Note: the PDK is modified. The flow below ran on IHP SG13G2 with a modified .lib file, in which the cells' delays, pin capacitances and power were randomly rescaled. The results are therefore not those of the original IHP SG13G2. The other PDK files (.lef, .gds, wire RC) are unchanged.

**config.mk**
```make
export PLATFORM = ihp-sg13g2
export DESIGN_NAME = derivador_pipe
export DESIGN_NICKNAME = d
export VERILOG_FILES = /design/src/rtl/derivador_pipe.sv
export SDC_FILE = /design/constraint.sdc
export NUM_CORES = 1
export LEC_CHECK = 0
export ABC_AREA = 1
export BUFFER_PORTS_ARGS = -buffer_cell sg13g2_buf_2
export CAP_MARGIN = 10
export CORE_MARGIN = 24
export CORE_UTILIZATION = 30
export CTS_CLUSTER_SIZE = 7
export DETAILED_ROUTE_END_ITERATION = 7
export HOLD_SLACK_MARGIN = 0.12
export LIB_FILES = /design/modified/sg13g2_stdcell_typ_1p20V_25C.lib
export PLACE_DENSITY = 0.47
export SYNTH_ARGS = -nofsm -noshare
export SYNTH_HDL_FRONTEND = slang
export SYNTH_SLANG_ARGS = --single-unit
```
**constraint.sdc**
```tcl
create_clock -name CLK -period 2.85 [get_ports CLK]
set_input_delay 0.855 -clock CLK [delete_from_list [all_inputs] [get_ports CLK]]
set_output_delay 0.855 -clock CLK [all_outputs]
set_load 0.01 [all_outputs]
```
**src/rtl/derivador_pipe.sv**
```systemverilog
// Pipelined lag-D differentiator: dk = round(Kd * (y[n] - y[n-D]) / 2^F), 2-cycle latency.
// Build option DERIV_SAT_EN: saturate dk and flag sat; otherwise two's-complement wrap.
module derivador_pipe #(
  parameter int W = 12,
  parameter int F = 0,
  parameter int D = 1
) (
  input  logic                CLK,
  input  logic                Reset,
  input  logic                Enable,
  input  logic signed [W-1:0] y,
  input  logic signed [W-1:0] Kd,
  output logic signed [W-1:0] dk,
  output logic                dk_valid,
  output logic                primed,
  output logic                sat
);

  localparam int PW = 2*W + 1;
  localparam int CW = $clog2(D + 1);
  localparam logic [CW-1:0] CNT_FULL = CW'(D);

  logic signed [W-1:0]  hist [D];
  logic [CW-1:0]        cnt;
  logic signed [W:0]    diff_s1;
  logic signed [W-1:0]  kd_s1;
  logic                 v_s1;
  logic signed [PW-1:0] prod;
  logic signed [PW-1:0] rnd;
  logic signed [PW-1:0] r_s2;
  logic                 v_s2;
  logic signed [W-1:0]  fit_dk;
  logic                 fit_sat;

  assign primed = (cnt == CNT_FULL);

  // Stage 1: exact difference against the oldest history entry, gain capture
  always_ff @(posedge CLK or negedge Reset) begin
    if (!Reset) begin
      for (int i = 0; i < D; i++) hist[i] <= '0;
      cnt     <= '0;
      diff_s1 <= '0;
      kd_s1   <= '0;
      v_s1    <= 1'b0;
    end else begin
      v_s1 <= Enable & primed;
      if (Enable) begin
        diff_s1 <= {y[W-1], y} - {hist[D-1][W-1], hist[D-1]};
        kd_s1   <= Kd;
        hist[0] <= y;
        for (int i = 1; i < D; i++) hist[i] <= hist[i-1];
        if (!primed) cnt <= cnt + CW'(1);
      end
    end
  end

  assign prod = PW'(diff_s1) * PW'(kd_s1);

  // Adding half an LSB before the arithmetic shift rounds ties toward +inf
  generate
    if (F == 0) begin : g_int_gain
      assign rnd = prod;
    end else begin : g_frac_gain
      localparam logic signed [PW-1:0] HALF = PW'(1) << (F - 1);
      assign rnd = (prod + HALF) >>> F;
    end
  endgenerate

`ifdef DERIV_SAT_EN
  localparam logic signed [PW-1:0] DK_MAX = PW'((64'sd1 <<< (W - 1)) - 64'sd1);
  localparam logic signed [PW-1:0] DK_MIN = ~DK_MAX;

  always_comb begin
    fit_dk  = r_s2[W-1:0];
    fit_sat = 1'b0;
    if (r_s2 > DK_MAX) begin
      fit_dk  = DK_MAX[W-1:0];
      fit_sat = 1'b1;
    end else if (r_s2 < DK_MIN) begin
      fit_dk  = DK_MIN[W-1:0];
      fit_sat = 1'b1;
    end
  end
`else
  logic unused_hi;
  assign unused_hi = ^r_s2[PW-1:W];

  always_comb begin
    fit_dk  = r_s2[W-1:0];
    fit_sat = 1'b0;
  end
`endif

  // Stages 2 and 3: product/rounding register, then output fit
  always_ff @(posedge CLK or negedge Reset) begin
    if (!Reset) begin
      r_s2     <= '0;
      v_s2     <= 1'b0;
      dk       <= '0;
      dk_valid <= 1'b0;
      sat      <= 1'b0;
    end else begin
      v_s2     <= v_s1;
      dk_valid <= v_s2;
      if (v_s1) r_s2 <= rnd;
      if (v_s2) begin
        dk  <= fit_dk;
        sat <= fit_sat;
      end
    end
  end

endmodule

```
**ihp-sg13g2_excerpts/config.mk**
```make
# Some lines of ihp-sg13g2/config.mk
# The design's config.mk overrides what is set with ?=.
export DONT_USE_CELLS += \
sg13g2_lgcp_1 \
sg13g2_sighold \
sg13g2_slgcp_1 \
sg13g2_dfrbp_2
export MIN_ROUTING_LAYER    ?= Metal2
export MAX_ROUTING_LAYER    ?= Metal5
```
**ihp-sg13g2_excerpts/tech.lef**
```lef
# Some lines of ihp-sg13g2/lef/sg13g2_tech.lef
LAYER Metal1
  TYPE ROUTING ;
  DIRECTION HORIZONTAL ;
  PITCH 0.42 ;
  WIDTH 0.16 ;
END Metal1
LAYER Metal2
  TYPE ROUTING ;
  DIRECTION VERTICAL ;
  PITCH 0.48 ;
  WIDTH 0.20 ;
END Metal2
LAYER Metal3
  TYPE ROUTING ;
  DIRECTION HORIZONTAL ;
  PITCH 0.42 ;
  WIDTH 0.20 ;
END Metal3
LAYER Metal4
  TYPE ROUTING ;
  DIRECTION VERTICAL ;
  PITCH 0.48 ;
  WIDTH 0.20 ;
END Metal4
LAYER Metal5
  TYPE ROUTING ;
  DIRECTION HORIZONTAL ;
  PITCH 0.42 ;
  WIDTH 0.20 ;
END Metal5
# Some lines of ihp-sg13g2/lef/sg13g2_stdcell.lef
SITE CoreSite
  CLASS CORE ;
  SIZE 0.48 BY 3.78 ;
END CoreSite
```
**ihp-sg13g2_excerpts/setRC.tcl**
```tcl
# Some lines of ihp-sg13g2/setRC.tcl
# Resistance in kohm and capacitance in pF, per um of wire. Final timing uses extracted values instead.
set_layer_rc -layer Metal2 -resistance 2.53519E-03 -capacitance 1.69121E-04
set_layer_rc -layer Metal3 -resistance 1.54329E-03 -capacitance 1.82832E-04
set_layer_rc -layer Metal4 -resistance 6.31424E-04 -capacitance 1.66454E-04
set_layer_rc -layer Metal5 -resistance 6.84051E-04 -capacitance 8.57431E-05
set_wire_rc -signal -resistance 2.07259E-03 -capacitance 1.73072E-04
set_wire_rc -clock -resistance 2.48603E-03 -capacitance 1.44812E-04
```
**ihp-sg13g2_excerpts/modified/cells.lib**
```liberty
/* modified .lib (not the original values) */
/* Excerpt of the modified library that the flow read. Cells: for some kinds of gate, the type with
   the most total area after synthesis of run 1. Some cells of the worst setup path after synthesis
   of run 1 are included. Some of that path's arcs have their delay table, with only the index
   points near the path's slews and loads. Of an arc's conditions, only those that set its delay on
   the path are kept. Further tables are examples, with their first few index points only. Other
   cells, attributes and tables are omitted. */
/* /design/modified/sg13g2_stdcell_typ_1p20V_25C.lib (modified) */
library (sg13g2_stdcell_typ_1p20V_25C) {
  delay_model : table_lookup;
  capacitive_load_unit (1,pf);
  leakage_power_unit : "1pW";
  time_unit : "1ns";
  voltage_unit : "1V";
  nom_voltage : 1.2;
  power_lut_template (POWER_7x7ds1) {
    variable_1 : input_transition_time;
    variable_2 : total_output_net_capacitance;
  }
  lu_table_template (TIMING_DELAY_7x7ds1) {
    variable_1 : input_net_transition;
    variable_2 : total_output_net_capacitance;
  }
  power_lut_template (passive_POWER_7x1ds1) {
    variable_1 : input_transition_time;
  }
  cell (sg13g2_a21oi_1) {
    area : 9.072;
    cell_leakage_power : 123.635;
    pin (Y) {
      direction : "output";
      function : "!((A1*A2)+B1)";
      max_capacitance : 0.3;
      timing () {
        related_pin : "B1";
        timing_sense : negative_unate;
        timing_type : combinational;
        when : "(A1 * !A2)";
        cell_rise (TIMING_DELAY_7x7ds1) {
          index_1 ("0.0186, 0.0966");
          index_2 ("0.001, 0.0234, 0.039");
          values ( \
            "0.0712454, 0.28639, 0.432221", \
            "0.115073, 0.343122, 0.489351" \
          );
        }
      }
    }
    pin (A1) {
      direction : "input";
      capacitance : 0.00204947;
    }
    pin (A2) {
      direction : "input";
      capacitance : 0.00207365;
    }
    pin (B1) {
      direction : "input";
      capacitance : 0.00195724;
    }
  }
  cell (sg13g2_and2_1) {
    area : 9.072;
    cell_leakage_power : 103.208;
    pin (X) {
      direction : "output";
      function : "(A*B)";
      max_capacitance : 0.3;
      timing () {
        related_pin : "A";
        timing_sense : positive_unate;
        timing_type : combinational;
        cell_rise (TIMING_DELAY_7x7ds1) {
          index_1 ("0.0186, 0.0966, 0.174");
          index_2 ("0.001, 0.0234, 0.039");
          values ( \
            "0.104087, 0.212079, 0.280692", \
            "0.154625, 0.264145, 0.332639", \
            "0.187789, 0.298606, 0.367455" \
          );
        }
      }
    }
    pin (A) {
      direction : "input";
      capacitance : 0.00241543;
    }
    pin (B) {
      direction : "input";
      capacitance : 0.00240931;
    }
  }
  cell (sg13g2_buf_16) {
    area : 45.36;
    cell_leakage_power : 1149.87;
    pin (X) {
      direction : "output";
      function : "A";
      max_capacitance : 4.8;
      timing () {
        related_pin : "A";
        timing_sense : positive_unate;
        timing_type : combinational;
        cell_rise (TIMING_DELAY_7x7ds1) {
          index_1 ("0.0186, 0.0966, 0.174");
          index_2 ("0.001, 0.3744, 0.624");
          values ( \
            "0.104103, 0.241692, 0.323646", \
            "0.174115, 0.313923, 0.395704", \
            "0.219528, 0.363087, 0.444505" \
          );
        }
      }
      internal_power () {
        related_pin : "A";
        rise_power (POWER_7x7ds1) {
          index_1 ("0.0186, 0.0966, 0.174");
          index_2 ("0.001, 0.3744");
          values ( \
            "0.0974192, 0.108411", \
            "0.0958873, 0.103517", \
            "0.0974478, 0.101845" \
          );
        }
      }
    }
    pin (A) {
      direction : "input";
      capacitance : 0.0151744;
    }
  }
  cell (sg13g2_dfrbpq_1) {
    area : 48.9888;
    cell_leakage_power : 428.833;
    pin (Q) {
      direction : "output";
      function : "IQ";
      max_capacitance : 0.3;
      timing () {
        related_pin : "CLK";
        timing_sense : non_unate;
        timing_type : rising_edge;
        cell_rise (TIMING_DELAY_7x7ds1) {
          index_1 ("0.0186, 0.0966");
          index_2 ("0.001, 0.0234, 0.039");
          values ( \
            "0.236031, 0.33455, 0.399957", \
            "0.292763, 0.39215, 0.457732" \
          );
        }
      }
    }
    pin (CLK) {
      direction : "input";
      capacitance : 0.00246502;
      internal_power () {
        rise_power (passive_POWER_7x1ds1) {
          index_1 ("0.0186, 0.0966, 0.174");
          values ( \
            "0.0165702, 0.0159907, 0.0160303" \
          );
        }
      }
    }
    pin (D) {
      direction : "input";
      capacitance : 0.00126346;
    }
    pin (RESET_B) {
      direction : "input";
      capacitance : 0.00452713;
    }
    ff (IQ,IQN) {
      clear : "RESET_B'";
      clocked_on : "CLK";
      next_state : "D";
    }
  }
  cell (sg13g2_inv_1) {
    area : 5.4432;
    cell_leakage_power : 86.9444;
    pin (Y) {
      direction : "output";
      function : "!(A)";
      max_capacitance : 0.3;
      timing () {
        related_pin : "A";
        timing_sense : negative_unate;
        timing_type : combinational;
        cell_rise (TIMING_DELAY_7x7ds1) {
          index_1 ("0.0186, 0.0966, 0.174");
          index_2 ("0.001, 0.0234, 0.039");
          values ( \
            "0.038456, 0.158757, 0.239616", \
            "0.0744885, 0.238199, 0.32228", \
            "0.0924889, 0.301126, 0.395013" \
          );
        }
      }
    }
    pin (A) {
      direction : "input";
      capacitance : 0.0028101;
    }
  }
  cell (sg13g2_mux2_1) {
    area : 18.144;
    cell_leakage_power : 300.534;
    pin (X) {
      direction : "output";
      function : "(!S*A0)+(S*A1)";
      max_capacitance : 0.3;
      timing () {
        related_pin : "A0";
        timing_sense : positive_unate;
        timing_type : combinational;
        cell_rise (TIMING_DELAY_7x7ds1) {
          index_1 ("0.0186, 0.0966, 0.174");
          index_2 ("0.001, 0.0234, 0.039");
          values ( \
            "0.130641, 0.247419, 0.320821", \
            "0.189366, 0.306694, 0.380256", \
            "0.229328, 0.348133, 0.421932" \
          );
        }
      }
    }
    pin (A0) {
      direction : "input";
      capacitance : 0.00241908;
    }
    pin (A1) {
      direction : "input";
      capacitance : 0.00250961;
    }
    pin (S) {
      direction : "input";
      capacitance : 0.00439377;
    }
  }
  cell (sg13g2_nand2_1) {
    area : 7.2576;
    cell_leakage_power : 87.7452;
    pin (Y) {
      direction : "output";
      function : "!(A*B)";
      max_capacitance : 0.3;
      timing () {
        related_pin : "A";
        timing_sense : negative_unate;
        timing_type : combinational;
        cell_rise (TIMING_DELAY_7x7ds1) {
          index_1 ("0.0186, 0.0966, 0.174");
          index_2 ("0.001, 0.0234");
          values ( \
            "0.0370303, 0.141582", \
            "0.0712401, 0.211106", \
            "0.0883123, 0.266192" \
          );
        }
      }
    }
    pin (A) {
      direction : "input";
      capacitance : 0.00277049;
    }
    pin (B) {
      direction : "input";
      capacitance : 0.002859;
    }
  }
  cell (sg13g2_nor2_1) {
    area : 7.2576;
    cell_leakage_power : 75.4604;
    pin (Y) {
      direction : "output";
      function : "!(A+B)";
      max_capacitance : 0.3;
      timing () {
        related_pin : "B";
        timing_sense : negative_unate;
        timing_type : combinational;
        cell_rise (TIMING_DELAY_7x7ds1) {
          index_1 ("0.0186, 0.0966");
          index_2 ("0.001, 0.0234");
          values ( \
            "0.0347348, 0.164526", \
            "0.0571519, 0.199124" \
          );
        }
        cell_fall (TIMING_DELAY_7x7ds1) {
          index_1 ("0.0186, 0.0966, 0.174");
          index_2 ("0.001, 0.0234, 0.039");
          values ( \
            "0.0214999, 0.0722658, 0.106047", \
            "0.0423326, 0.117385, 0.154047", \
            "0.0534527, 0.151074, 0.194224" \
          );
        }
      }
      internal_power () {
        related_pin : "B";
        rise_power (POWER_7x7ds1) {
          index_1 ("0.0186, 0.0966, 0.174");
          index_2 ("0.001, 0.0234, 0.039");
          values ( \
            "0.00337084, 0.00400132, 0.0040051", \
            "0.00324495, 0.00361909, 0.00367269", \
            "0.00347749, 0.00358571, 0.00361444" \
          );
        }
      }
    }
    pin (A) {
      direction : "input";
      capacitance : 0.00237173;
    }
    pin (B) {
      direction : "input";
      capacitance : 0.00227687;
    }
  }
  cell (sg13g2_o21ai_1) {
    area : 9.072;
    cell_leakage_power : 127.906;
    pin (Y) {
      direction : "output";
      function : "!((A1+A2)*B1)";
      max_capacitance : 0.3;
      timing () {
        related_pin : "A1";
        timing_sense : negative_unate;
        timing_type : combinational;
        cell_rise (TIMING_DELAY_7x7ds1) {
          index_1 ("0.0186, 0.0966, 0.174");
          index_2 ("0.001, 0.0234");
          values ( \
            "0.0895676, 0.29966", \
            "0.127767, 0.343083", \
            "0.152605, 0.380245" \
          );
        }
      }
    }
    pin (A1) {
      direction : "input";
      capacitance : 0.00323669;
    }
    pin (A2) {
      direction : "input";
      capacitance : 0.00320698;
    }
    pin (B1) {
      direction : "input";
      capacitance : 0.00308124;
    }
  }
  cell (sg13g2_or2_1) {
    area : 9.072;
    cell_leakage_power : 133.278;
    pin (X) {
      direction : "output";
      function : "(A+B)";
      max_capacitance : 0.3;
      timing () {
        related_pin : "A";
        timing_sense : positive_unate;
        timing_type : combinational;
        cell_rise (TIMING_DELAY_7x7ds1) {
          index_1 ("0.0186, 0.0966");
          index_2 ("0.001, 0.0234");
          values ( \
            "0.0783497, 0.170054", \
            "0.130007, 0.222439" \
          );
        }
      }
    }
    pin (A) {
      direction : "input";
      capacitance : 0.00209844;
    }
    pin (B) {
      direction : "input";
      capacitance : 0.00195255;
    }
  }
  cell (sg13g2_tielo) {
    area : 7.2576;
    cell_leakage_power : 48.5923;
    pin (L_LO) {
      direction : "output";
      function : "0";
    }
  }
  cell (sg13g2_xnor2_1) {
    area : 14.5152;
    cell_leakage_power : 153.866;
    pin (Y) {
      direction : "output";
      function : "!(A^B)";
      max_capacitance : 0.3;
    }
    pin (A) {
      direction : "input";
      capacitance : 0.00393525;
    }
    pin (B) {
      direction : "input";
      capacitance : 0.00356182;
    }
  }
  cell (sg13g2_xor2_1) {
    area : 14.5152;
    pin (X) {
      direction : "output";
      function : "(A^B)";
      max_capacitance : 0.3;
      timing () {
        related_pin : "B";
        timing_sense : positive_unate;
        timing_type : combinational;
        when : "!A";
        cell_rise (TIMING_DELAY_7x7ds1) {
          index_1 ("0.0186, 0.0966");
          index_2 ("0.001, 0.0234");
          values ( \
            "0.1325, 0.359924", \
            "0.187932, 0.4192" \
          );
        }
      }
    }
    pin (A) {
      direction : "input";
      capacitance : 0.00402169;
    }
    pin (B) {
      direction : "input";
      capacitance : 0.00359493;
    }
  }
}
```
The following results are with the modified .lib, not the original.
The excerpt's cells in the synthesized netlist of run 1
{"cell_type": "dfrbpq_1", "n": 64, "area_um2": 3135.3}
{"cell_type": "nor2_1", "n": 297, "area_um2": 2155.5}
{"cell_type": "buf_16", "n": 9, "area_um2": 408.2}
{"cell_type": "inv_1", "n": 70, "area_um2": 381.0}
{"cell_type": "a21oi_1", "n": 36, "area_um2": 326.6}
{"cell_type": "nand2_1", "n": 43, "area_um2": 312.1}
{"cell_type": "xnor2_1", "n": 21, "area_um2": 304.8}
{"cell_type": "o21ai_1", "n": 29, "area_um2": 263.1}
{"cell_type": "xor2_1", "n": 18, "area_um2": 261.3}
{"cell_type": "mux2_1", "n": 11, "area_um2": 199.6}
{"cell_type": "and2_1", "n": 1, "area_um2": 9.1}
{"cell_type": "or2_1", "n": 1, "area_um2": 9.1}
{"cell_type": "tielo", "n": 1, "area_um2": 7.3}
{"cell_type": "types not in the excerpt (19)", "n": 386, "area_um2": 4252.9}
{"cell_type": "total", "n": 987, "area_um2": 12025.8}

Slew, load and delay along the worst setup path after synthesis of run 1
OpenSTA, ideal clock, no wires.
{"block": "synth_launch", "path_kind": "input port to flip-flop", "input_arrival_ns": 0.8550}
{"cell_type": "xor2_1", "pins": "B->X", "edge_in_out": "rise->rise", "in_slew_ns": 0.0000, "load_pF": 0.0059, "arc_delay_ns": 0.1689, "t_out_ns": 1.0239}
{"cell_type": "nor2_1", "pins": "B->Y", "edge_in_out": "rise->fall", "in_slew_ns": 0.1402, "load_pF": 0.0019, "arc_delay_ns": 0.0522, "t_out_ns": 1.0761}
{"cell_type": "a21oi_1", "pins": "B1->Y", "edge_in_out": "fall->rise", "in_slew_ns": 0.0351, "load_pF": 0.0059, "arc_delay_ns": 0.1283, "t_out_ns": 1.2044}
{"cell_type": "nor2_1", "pins": "B->Y", "edge_in_out": "rise->fall", "in_slew_ns": 0.1255, "load_pF": 0.0019, "arc_delay_ns": 0.0499, "t_out_ns": 1.2543}
{"cell_type": "a21oi_1", "pins": "B1->Y", "edge_in_out": "fall->rise", "in_slew_ns": 0.0398, "load_pF": 0.0059, "arc_delay_ns": 0.1311, "t_out_ns": 1.3854}
{"cell_type": "nor2_1", "pins": "B->Y", "edge_in_out": "rise->fall", "in_slew_ns": 0.1266, "load_pF": 0.0019, "arc_delay_ns": 0.0500, "t_out_ns": 1.4354}
{"cell_type": "a21oi_1", "pins": "B1->Y", "edge_in_out": "fall->rise", "in_slew_ns": 0.0398, "load_pF": 0.0059, "arc_delay_ns": 0.1311, "t_out_ns": 1.5665}
{"cell_type": "nor2_1", "pins": "B->Y", "edge_in_out": "rise->fall", "in_slew_ns": 0.1266, "load_pF": 0.0044, "arc_delay_ns": 0.0594, "t_out_ns": 1.6259}
{"cell_type": "nor3_1", "pins": "C->Y", "edge_in_out": "fall->rise", "in_slew_ns": 0.0474, "load_pF": 0.0047, "arc_delay_ns": 0.0953, "t_out_ns": 1.7212}
{"cell_type": "nor3_1", "pins": "C->Y", "edge_in_out": "rise->fall", "in_slew_ns": 0.0992, "load_pF": 0.0044, "arc_delay_ns": 0.0578, "t_out_ns": 1.7790}
{"cell_type": "nor3_1", "pins": "C->Y", "edge_in_out": "fall->rise", "in_slew_ns": 0.0376, "load_pF": 0.0070, "arc_delay_ns": 0.1127, "t_out_ns": 1.8916}
{"cell_type": "nor3_1", "pins": "C->Y", "edge_in_out": "rise->fall", "in_slew_ns": 0.1250, "load_pF": 0.0066, "arc_delay_ns": 0.0706, "t_out_ns": 1.9623}
{"cell_type": "nor2_1", "pins": "B->Y", "edge_in_out": "fall->rise", "in_slew_ns": 0.0481, "load_pF": 0.0047, "arc_delay_ns": 0.0652, "t_out_ns": 2.0275}
{"cell_type": "nor2_1", "pins": "B->Y", "edge_in_out": "rise->fall", "in_slew_ns": 0.0610, "load_pF": 0.0022, "arc_delay_ns": 0.0362, "t_out_ns": 2.0638}
{"cell_type": "nor3_1", "pins": "C->Y", "edge_in_out": "fall->rise", "in_slew_ns": 0.0252, "load_pF": 0.0047, "arc_delay_ns": 0.0882, "t_out_ns": 2.1519}
{"cell_type": "nor2_1", "pins": "B->Y", "edge_in_out": "rise->fall", "in_slew_ns": 0.0970, "load_pF": 0.0022, "arc_delay_ns": 0.0465, "t_out_ns": 2.1984}
{"cell_type": "nor2_1", "pins": "B->Y", "edge_in_out": "fall->rise", "in_slew_ns": 0.0294, "load_pF": 0.0023, "arc_delay_ns": 0.0456, "t_out_ns": 2.2440}
{"cell_type": "nor3_1", "pins": "C->Y", "edge_in_out": "rise->fall", "in_slew_ns": 0.0461, "load_pF": 0.0022, "arc_delay_ns": 0.0346, "t_out_ns": 2.2786}
{"cell_type": "nor2_1", "pins": "B->Y", "edge_in_out": "fall->rise", "in_slew_ns": 0.0583, "load_pF": 0.0012, "arc_delay_ns": 0.0477, "t_out_ns": 2.3263}
{"block": "synth_capture", "t_arrival_ns": 2.3263, "t_required_ns": 2.6670, "slack_ns": 0.3407}

The following results are with the modified .lib, not the original.
==> results of run 1 <==
## path summary, 6_finish.rpt
kind,end,cells after the start
min in group asynchronous,dk_valid,1
min reg2reg,v_s1,1
max reg2reg,r_s2[10],20
max in group asynchronous,diff_s1[8],4
min,v_s1,1
max,r_s2[10],20
## kinds of logic (layout without fill, tap and decap cells)
| kind of cell | after synthesis | count (layout) | share of synthesized area |
|---|---|---|---|
| compound gates | 67 | 67 | 0.0508 |
| xor+xnor | 39 | 39 | 0.0471 |
| buf+inv | 140 | 238 | 0.121 |
| flops | 64 | 64 | 0.261 |
| mux | 11 | 11 | 0.0166 |
| other cells | 1 | 1 | 0.000604 |
| simple gates | 665 | 665 | 0.503 |
## layer usage
layer / vias to the layer above / GRT usage / wire, um
Metal1: 3314 / - / -
Metal2: 2509 / 0.122 / 12200
Metal3: 44 / 0.0787 / 9340
Metal4: 0 / 0 / 407
Metal5: - / 0 / 0
## where the power goes
part	switching, mW	internal [mW]	total (mW)
clock network	0.309	1.15	1.46
logic	1.10	1.47	2.58
registers	0.0824	2.18	2.26
## state kept, by name, summed over array words and instances, names as in the netlist
signal	count
diff_s1	12
dk	12
hist	12
kd_s1	12
r_s2	12
dk_valid	1
primed	1
v_s1	1
v_s2	1
## stage by stage
step / setup TNS, ns / area (um^2)
5_1_grt: -0.0209 / 13400
6_report: 0 / 13400
3_5_place_dp: -0.00377 / 12300
4_1_cts: 0 / 13100
2_1_floorplan: 0 / 12000
3_3_place_gp: 0 / 12300
## placed cells by master, fill, tap and decap left out, types with 15 or more instances in the layout
cell type        count
sg13g2_a21oi_1      36
sg13g2_buf_1        45
sg13g2_buf_16       18
sg13g2_buf_2        44
sg13g2_buf_8        15
sg13g2_dfrbpq_1     53
sg13g2_inv_1        67
sg13g2_inv_2        30
sg13g2_nand2_1      41
sg13g2_nand2_2      17
sg13g2_nor2_1      293
sg13g2_nor2_2      117
sg13g2_nor2b_1      45
sg13g2_nor2b_2      26
sg13g2_nor3_1       75
sg13g2_nor3_2       43
sg13g2_o21ai_1      29
sg13g2_xnor2_1      21
sg13g2_xor2_1       18
## what timing repair did
action / in CTS / in global routing
setup buffers: 0 / 13
endpoints found under the setup margin: 0 / 5
resized for setup: 0 / 36
## layout make-up
class,count,area share
flip-flops and latches,64,0.235
inverters,116,0.0673
tie cells,1,0.000540
multi-input cells,782,0.556
clock buffers,17,0.0558
repair buffers,105,0.0854
==> results_dict.tcl, run 1 <==
set metrics [dict create \
    status "complete, but fails checks" \
    failed_checks "fanout limit" \
    antenna_found_initial 0 \
    clk_path_buf_depth 2 \
    via_count 5867 \
    path_max_fanout 3 \
    row_count 52 \
    fillCellCount 2679 \
    delay_contributed_by_the_slowest_stage_of_the_critical_path_ns 0.35 \
    syn_inst 987 \
    postSynthRegisterBits 64 \
    power_leakage_nw 1430 \
    grt_max_degree 17 \
    worstPathRequired_ns 3.26 \
    max_cap_viol_count 0 \
    combined_area_of_the_multi_input_logic_cells_um2 7470 \
    fin_ws_ns 0.213 \
    max_freq_mhz 379 \
    placeableCoreArea_um2 39300 \
    fin_cells 1085 \
    critPathLaunchType "flop" \
    register_area_um2 3160 \
    synthTopCellsByArea "sg13g2_dfrbpq_1, sg13g2_nor2_1, sg13g2_nor2_2" \
    number_of_slew_limit_violations_in_the_final_report 0 \
    timing.critical_path.arrival_ns 3.04 \
    cell_pwr_density_nw_per_um2 469 \
    max-slew-margin-rel 0.848 \
    fanout_violations 1 \
    antenna_left 0 \
    setup.worst_path.class "reg -> reg" \
    cpMaxStageDelayCell "sg13g2_dfrbpq_2" \
    synth_area_um2 12000 \
    io_pins 42 \
    clock-sinks 64 \
    worstPathCellList "buf_8, nand2_2, xor2_1, buf_2, inv_2, nor3_2, buf_1, nor2_1, nor3_2, nor2_1, nor2b_2, nor3_2, nor2_1, nor2b_1, nor2_2, nor2b_1, nor2b_2, and2_1, nor3_2, nor2_2" \
    final.min_clock_period_ns 2.64 \
    port_buffers 40 \
    tritoncts.num_buffers 17 \
    detailed_placement_hpwl_um 18300 \
    tap_cells 0 \
    fin_skew_ns 0.0120 \
    synthDistinctLibCells 32 \
    fin_crit_sh 0.925 \
    route.detailed.vias_per_inst 5.41 \
    cts_tree "built" \
    tightestPinTransition_ns 0.382 \
    holdWs_ns 0.426 \
    finalPower_mw 6.29 \
    die-area_um2 61600 \
    post_route_cells_drive_above_1_share 0.314 \
    synthesis.nets 1014 \
    cts_hold_buf 0 \
    cts-root-buf "sg13g2_buf_8" \
    synthDominantCellAreaShare 0.261 \
    clk_latency_ns 0.58 \
    cpMostUsedCell "sg13g2_nor3_2" \
    synth_top_flop_cell "sg13g2_dfrbpq_1" \
    drc 0 \
    synth_area_per_cell_um2 12.2 \
    floorplan.initialDensity 0.306 \
    worst_path_dominant_cell_family "simple AND/OR/NAND/NOR gates" \
    via_count_of_the_first_global_routing_pass 6171 \
    area_added_between_synthesis_and_finish_pct 11.7 \
    fp.dieW_um 248 \
    worst_r2r_startpoint "diff_s1[1]" \
    hold_class "reg -> reg" \
    utilization 0.341 \
    detail_route.first_pass.iterations 4 \
    post_synth_most_frequent_cells "sg13g2_nor2_1, sg13g2_nor2_2, sg13g2_nor3_1" \
    synth_top_area_cell "sg13g2_dfrbpq_1" \
    cp_buf_inv_count 4 \
    routed_length_per_instance_um 20.2 \
    vdd.ir_drop.worst_uv 5100 \
    end_kind "flop" \
    floorplan.die.height_um 248 \
    seq_area_frac_synth 0.261 \
    most_frequently_used_cell_type_in_the_post_synthesis_netlist "sg13g2_nor2_1" \
    grt_overflow 0 \
    finalWirelength_um 21900 \
    gp_routability_congestion 0.470 \
    fin_nets 1114 \
    report.final.hold_viol_count 0 \
    grt_use_total 0.0491 \
    timing.reg2reg.setup_slack_ns 0.21 \
    place.detailed.instances 1055 \
    grt_first_pass_wirelength_um 36100 \
    htree_levels 4 \
    pre_cts_ws_ns -0.00377 \
    drtIter0Drc 159 \
    final-setup-viol-count 0 \
    diodes 0 \
    yosysWarningCount 1 \
    cp-startpoint "diff_s1[1]" \
    worst_hold_startpoint "primed" \
    clk_pin_slew_worst_setup_hold_paths_ns 0.06 \
]
Note: power is estimated with default switching activity, not from simulation.
==> run 2, diff against run 1 <==
CELL_PAD_IN_SITES_DETAIL_PLACEMENT = 1   (was default)
CELL_PAD_IN_SITES_GLOBAL_PLACEMENT = 2   (was default)
PLACE_DENSITY = 0.68   (was 0.47)
clock period = 2.9 ns   (was 2.85 ns; I/O delays follow)
The following results are with the modified .lib, not the original.
==> results_dict.tcl, run 2 (same netlist as run 1, synthesis figures left out) <==
set metrics [dict create \
    status "complete, but fails checks" \
    failed_checks "fanout limit" \
    fp.dieW_um 248 \
    place.detailed.instances 1056 \
    port_buffers 40 \
    detailed_placement_hpwl_um 20000 \
    via_count 5985 \
    grt_use_total 0.0534 \
    cell_pwr_density_nw_per_um2 466 \
    fin_skew_ns 0.00780 \
    detail_route.first_pass.iterations 4 \
    grt_first_pass_wirelength_um 39300 \
    grt_overflow 0 \
    setup.worst_path.class "reg -> reg" \
    post_route_cells_drive_above_1_share 0.337 \
    clock-sinks 64 \
    delay_contributed_by_the_slowest_stage_of_the_critical_path_ns 0.38 \
    critPathLaunchType "flop" \
    vdd.ir_drop.worst_uv 9930 \
    hold_class "reg -> reg" \
    timing.critical_path.arrival_ns 3.07 \
    fin_ws_ns 0.235 \
    fin_nets 1116 \
    path_max_fanout 8 \
    route.detailed.vias_per_inst 5.51 \
    cts_hold_buf 0 \
    report.final.hold_viol_count 0 \
    drc 0 \
    tritoncts.num_buffers 17 \
    wl_metal4_um 300 \
    tightestPinTransition_ns 0.406 \
    rsz0062_at_grt "true" \
    floorplan.initialDensity 0.306 \
    clk_pin_slew_worst_setup_hold_paths_ns 0.06 \
    clk_latency_ns 0.58 \
    cts_tree "built" \
    number_of_cells_on_the_worst_hold_path 1 \
    combined_area_of_the_multi_input_logic_cells_um2 7600 \
    rr_worst_depth 27 \
    utilization 0.344 \
    metal3_length_um 10300 \
    antenna_found_initial 0 \
    end_kind "flop" \
    worst_hold_startpoint "primed" \
    number_of_slew_limit_violations_in_the_final_report 0 \
    cpMostUsedCell "sg13g2_nor2_2" \
    power_leakage_nw 1350 \
    worst_r2r_startpoint "diff_s1[0]" \
    htree_levels 4 \
    final.min_clock_period_ns 2.66 \
    holdWs_ns 0.411 \
    cpMaxStageDelayCell "sg13g2_dfrbpq_2" \
    row_count 52 \
    fanout_violations 1 \
    grt_max_degree 17 \
    antenna_left 0 \
    drt-metal2-wl_um 13400 \
    placeableCoreArea_um2 39300 \
    final-setup-viol-count 0 \
    area_added_between_synthesis_and_finish_pct 12.6 \
    top_library_cells_by_usage_in_the_layout_fill_and_taps_aside "sg13g2_nor2_1, sg13g2_nor2_2, sg13g2_nor3_1" \
    worst_r2r_endpoint "r_s2[11]" \
    hold-path-endpoint "v_s1" \
    gp_routability_congestion 0.463 \
    io_pins 42 \
    tap_cells 0 \
    fin_cells 1087 \
    max-slew-margin-rel 0.838 \
    via_count_of_the_first_global_routing_pass 6559 \
    pre_cts_ws_ns -0.0383 \
    worstPathRequired_ns 3.31 \
    drtIter0Drc 170 \
    max_freq_mhz 375 \
    max_cap_viol_count 0 \
    diodes 0 \
    cts-root-buf "sg13g2_buf_8" \
    routed_length_per_instance_um 22.1 \
    clk_path_buf_depth 2 \
    fillCellCount 3019 \
    die-area_um2 61600 \
    register_area_um2 3150 \
    most_common_cell_after_layout_fill_and_taps_aside "sg13g2_nor2_1" \
    floorplan.die.height_um 248 \
    fin_crit_sh 0.919 \
    finalWirelength_um 24000 \
    timing.reg2reg.setup_slack_ns 0.24 \
]
==> run 2: critical path, delay by kind of cell, from the launching register on <==
family / cells / cell delay (ns)
buffers and inverters: 4 / 0.51
flip-flops: 1 / 0.38
AND/OR/NAND/NOR: 22 / 1.51
AO/OA/AOI/OAI: 1 / 0.10
==> run 2: timing repair <==
action,4_1_cts,5_1_grt
cloned,0,0
setup buffers,0,14
gates resized for setup,3,58
pin swaps,0,24
setup endpoints to repair,4,5
==> run 2: final cells by class <==
cell class | count | share of cell area
Sequential cell | 64 | 0.233
Timing Repair Buffer | 107 | 0.0839
Inverter | 116 | 0.0663
Tie cell | 1 | 0.000536
Multi-Input combinational cell | 782 | 0.561
Clock buffer | 17 | 0.0553
==> run 2: metrics by stage <==
stage	total power, mW	setup TNS (ns)	instance area (um^2)
final	6.30	0	13500
after global routing	6.70	-0.146	13500
after CTS	6.21	0	13100
after global placement	4.72	0	12400
after floorplan	4.34	0	12000
after detailed placement	4.76	-0.0574	12400
==> run 2: where the power goes <==
part / total [mW] / switching (mW) / internal, mW
combinational: 2.65 / 1.15 / 1.50
clock: 1.44 / 0.306 / 1.13
sequential: 2.22 / 0.0807 / 2.14
==> run 2: worst max path at each step <==
stage | slack [ns] | cells past startpoint | end | from
detailed placement | -0.04 | 20 | diff_s1[11] | y[1]
CTS | 0.02 | 25 | r_s2[11] | kd_s1[5]
floorplan | 0.38 | 19 | diff_s1[11] | y[1]
finish | 0.24 | 27 | r_s2[11] | diff_s1[0]
global route | -0.05 | 22 | r_s2[9] | diff_s1[0]
global placement | 0.05 | 20 | diff_s1[11] | y[1]
==> run 2: layer usage <==
metal | part of all wire | GRT usage
Metal5 | 0 | 0
Metal4 | 0.013 | 0.00127
Metal3 | 0.43 | 0.0849
Metal2 | 0.56 | 0.133
==> run 3, diff against run 2 <==
CORE_MARGIN = 20   (was 24)
The following results are with the modified .lib, not the original.
==> results_dict.tcl, run 3 (same netlist as run 1, synthesis figures left out) <==
set metrics [dict create \
    status "complete, but fails checks" \
    failed_checks "fanout limit" \
    cts-root-buf "sg13g2_buf_8" \
    tap_cells 0 \
    floorplan.initialDensity 0.306 \
    placeableCoreArea_um2 39200 \
    area_added_between_synthesis_and_finish_pct 10.2 \
    post_route_cells_drive_above_1_share 0.313 \
    fanout_violations 1 \
    route.detailed.vias_per_inst 5.48 \
    path_max_fanout 4 \
    fin_nets 1108 \
    row_count 52 \
    finalWirelength_um 23400 \
    finalPower_mw 6.20 \
    via_count_of_the_first_global_routing_pass 6501 \
    fin_skew_ns 0.0150 \
    fin_crit_sh 0.941 \
    clock-sinks 64 \
    most_common_cell_after_layout_fill_and_taps_aside "sg13g2_nor2_1" \
    grt_overflow 0 \
    power_leakage_nw 1350 \
    cell_pwr_density_nw_per_um2 468 \
    fp.dieW_um 240 \
    htree_levels 4 \
    max-slew-margin-rel 0.841 \
    antenna_left 0 \
    number_of_slew_limit_violations_in_the_final_report 0 \
    drtIter0Drc 192 \
    diodes 0 \
    final.min_clock_period_ns 2.73 \
    setup.worst_path.class "reg -> reg" \
    report.final.hold_viol_count 0 \
    end_kind "flop" \
    gp_routability_congestion 0.482 \
    die-area_um2 57700 \
    clk_latency_ns 0.58 \
    timing.critical_path.arrival_ns 3.14 \
    io_pins 42 \
    fin_ws_ns 0.170 \
    drc 0 \
    grt_use_total 0.0559 \
    cts_tree "built" \
    top_library_cells_by_usage_in_the_layout_fill_and_taps_aside "sg13g2_nor2_1, sg13g2_nor2_2, sg13g2_nor3_1" \
    rsz0062_at_grt "true" \
    tightestPinTransition_ns 0.397 \
    floorplan.die.height_um 240 \
    pre_cts_ws_ns -0.0277 \
    place.detailed.instances 1054 \
    critPathLaunchType "flop" \
    worstPathRequired_ns 3.31 \
    max_freq_mhz 366 \
    tritoncts.num_buffers 17 \
    via_count 5917 \
    hold_class "reg -> reg" \
    cts_hold_buf 0 \
    routed_length_per_instance_um 21.7 \
    final-setup-viol-count 0 \
    grt_first_pass_wirelength_um 38600 \
    port_buffers 40 \
    max_cap_viol_count 0 \
    vdd.ir_drop.worst_uv 7830 \
    detail_route.first_pass.iterations 4 \
    detailed_placement_hpwl_um 19700 \
    fin_cells 1079 \
    clk_path_buf_depth 2 \
    antenna_found_initial 0 \
    clk_pin_slew_worst_setup_hold_paths_ns 0.06 \
    grt_max_degree 17 \
]
-- run 3: critical path, stage by stage, from the launching register on --
cell	delay [ns]
sg13g2_dfrbpq_2	0.34
sg13g2_buf_1	0.21
sg13g2_nand2_2	0.15
sg13g2_xor2_1	0.42
sg13g2_inv_2	0.15
sg13g2_nor3_2	0.15
sg13g2_inv_2	0.09
sg13g2_nor3_2	0.12
sg13g2_nor3_2	0.07
sg13g2_nor2_1	0.07
sg13g2_nor2b_2	0.04
sg13g2_nor3_2	0.12
sg13g2_nor2_1	0.07
sg13g2_nor3_2	0.13
sg13g2_nor2_2	0.06
sg13g2_nor2b_1	0.07
sg13g2_nor2b_2	0.06
sg13g2_nor2b_2	0.04
sg13g2_nor3_1	0.10
sg13g2_nor3_2	0.06
sg13g2_nor2b_2	0.04
-- run 3: metrics by stage --
step                      area [um^2]  TNS (ns)  hold WS, ns  utilization
final                           13300         0        0.411        0.338
after global routing            13300    -0.246        0.450        0.338
after CTS                       13100         0        0.423        0.333
after detailed placement        12300   -0.0277        0.397        0.314
after global placement          12300         0        0.393        0.314
after floorplan                 12000         0        0.292            -
-- run 3: layout make-up --
type / instances / area, um^2
clock buffer: 17 / 749
fill: 2994 / 26000
inverter: 116 / 884
multi-input combinational: 782 / 7480
sequential: 64 / 3150
tie: 1 / 7.26
timing repair buffer: 99 / 982
-- run 3: repair_timing --
| item | CTS | global route |
|---|---|---|
| hold endpoints to repair | 0 | 0 |
| setup buffers | 0 | 9 |
| endpoints found under the setup margin | 3 | 5 |
| gates resized for setup | 1 | 27 |
| pin swaps | 0 | 10 |
-- run 3: final timing paths --
path / from / to / slack (ns) / cells past startpoint
worst max-delay path: diff_s1[1] / r_s2[11] / 0.17 / 20
worst min-delay path: primed / v_s1 / 0.41 / 1
worst max register to register: diff_s1[1] / r_s2[11] / 0.17 / 20
worst min register to register: primed / v_s1 / 0.41 / 1
max in group asynchronous: Reset / r_s2[10] / 1.28 / 3
min in group asynchronous: Reset / dk_valid / 0.76 / 1
-- run 3: metal layers --
layer | vias up | GRT usage | wire length, um
Metal3 | 30 | 0.0898 | 10100
Metal4 | 0 | 0.000978 | 294
Metal2 | 2589 | 0.138 | 13000
Metal5 | - | 0 | 0
Metal1 | 3298 | - | -
-- run 3: power breakdown --
| part | switching (mW) | internal (mW) |
|---|---|---|
| registers | 0.0799 | 2.14 |
| logic | 1.12 | 1.43 |
| clock network | 0.308 | 1.13 |
| total | 1.51 | 4.69 |
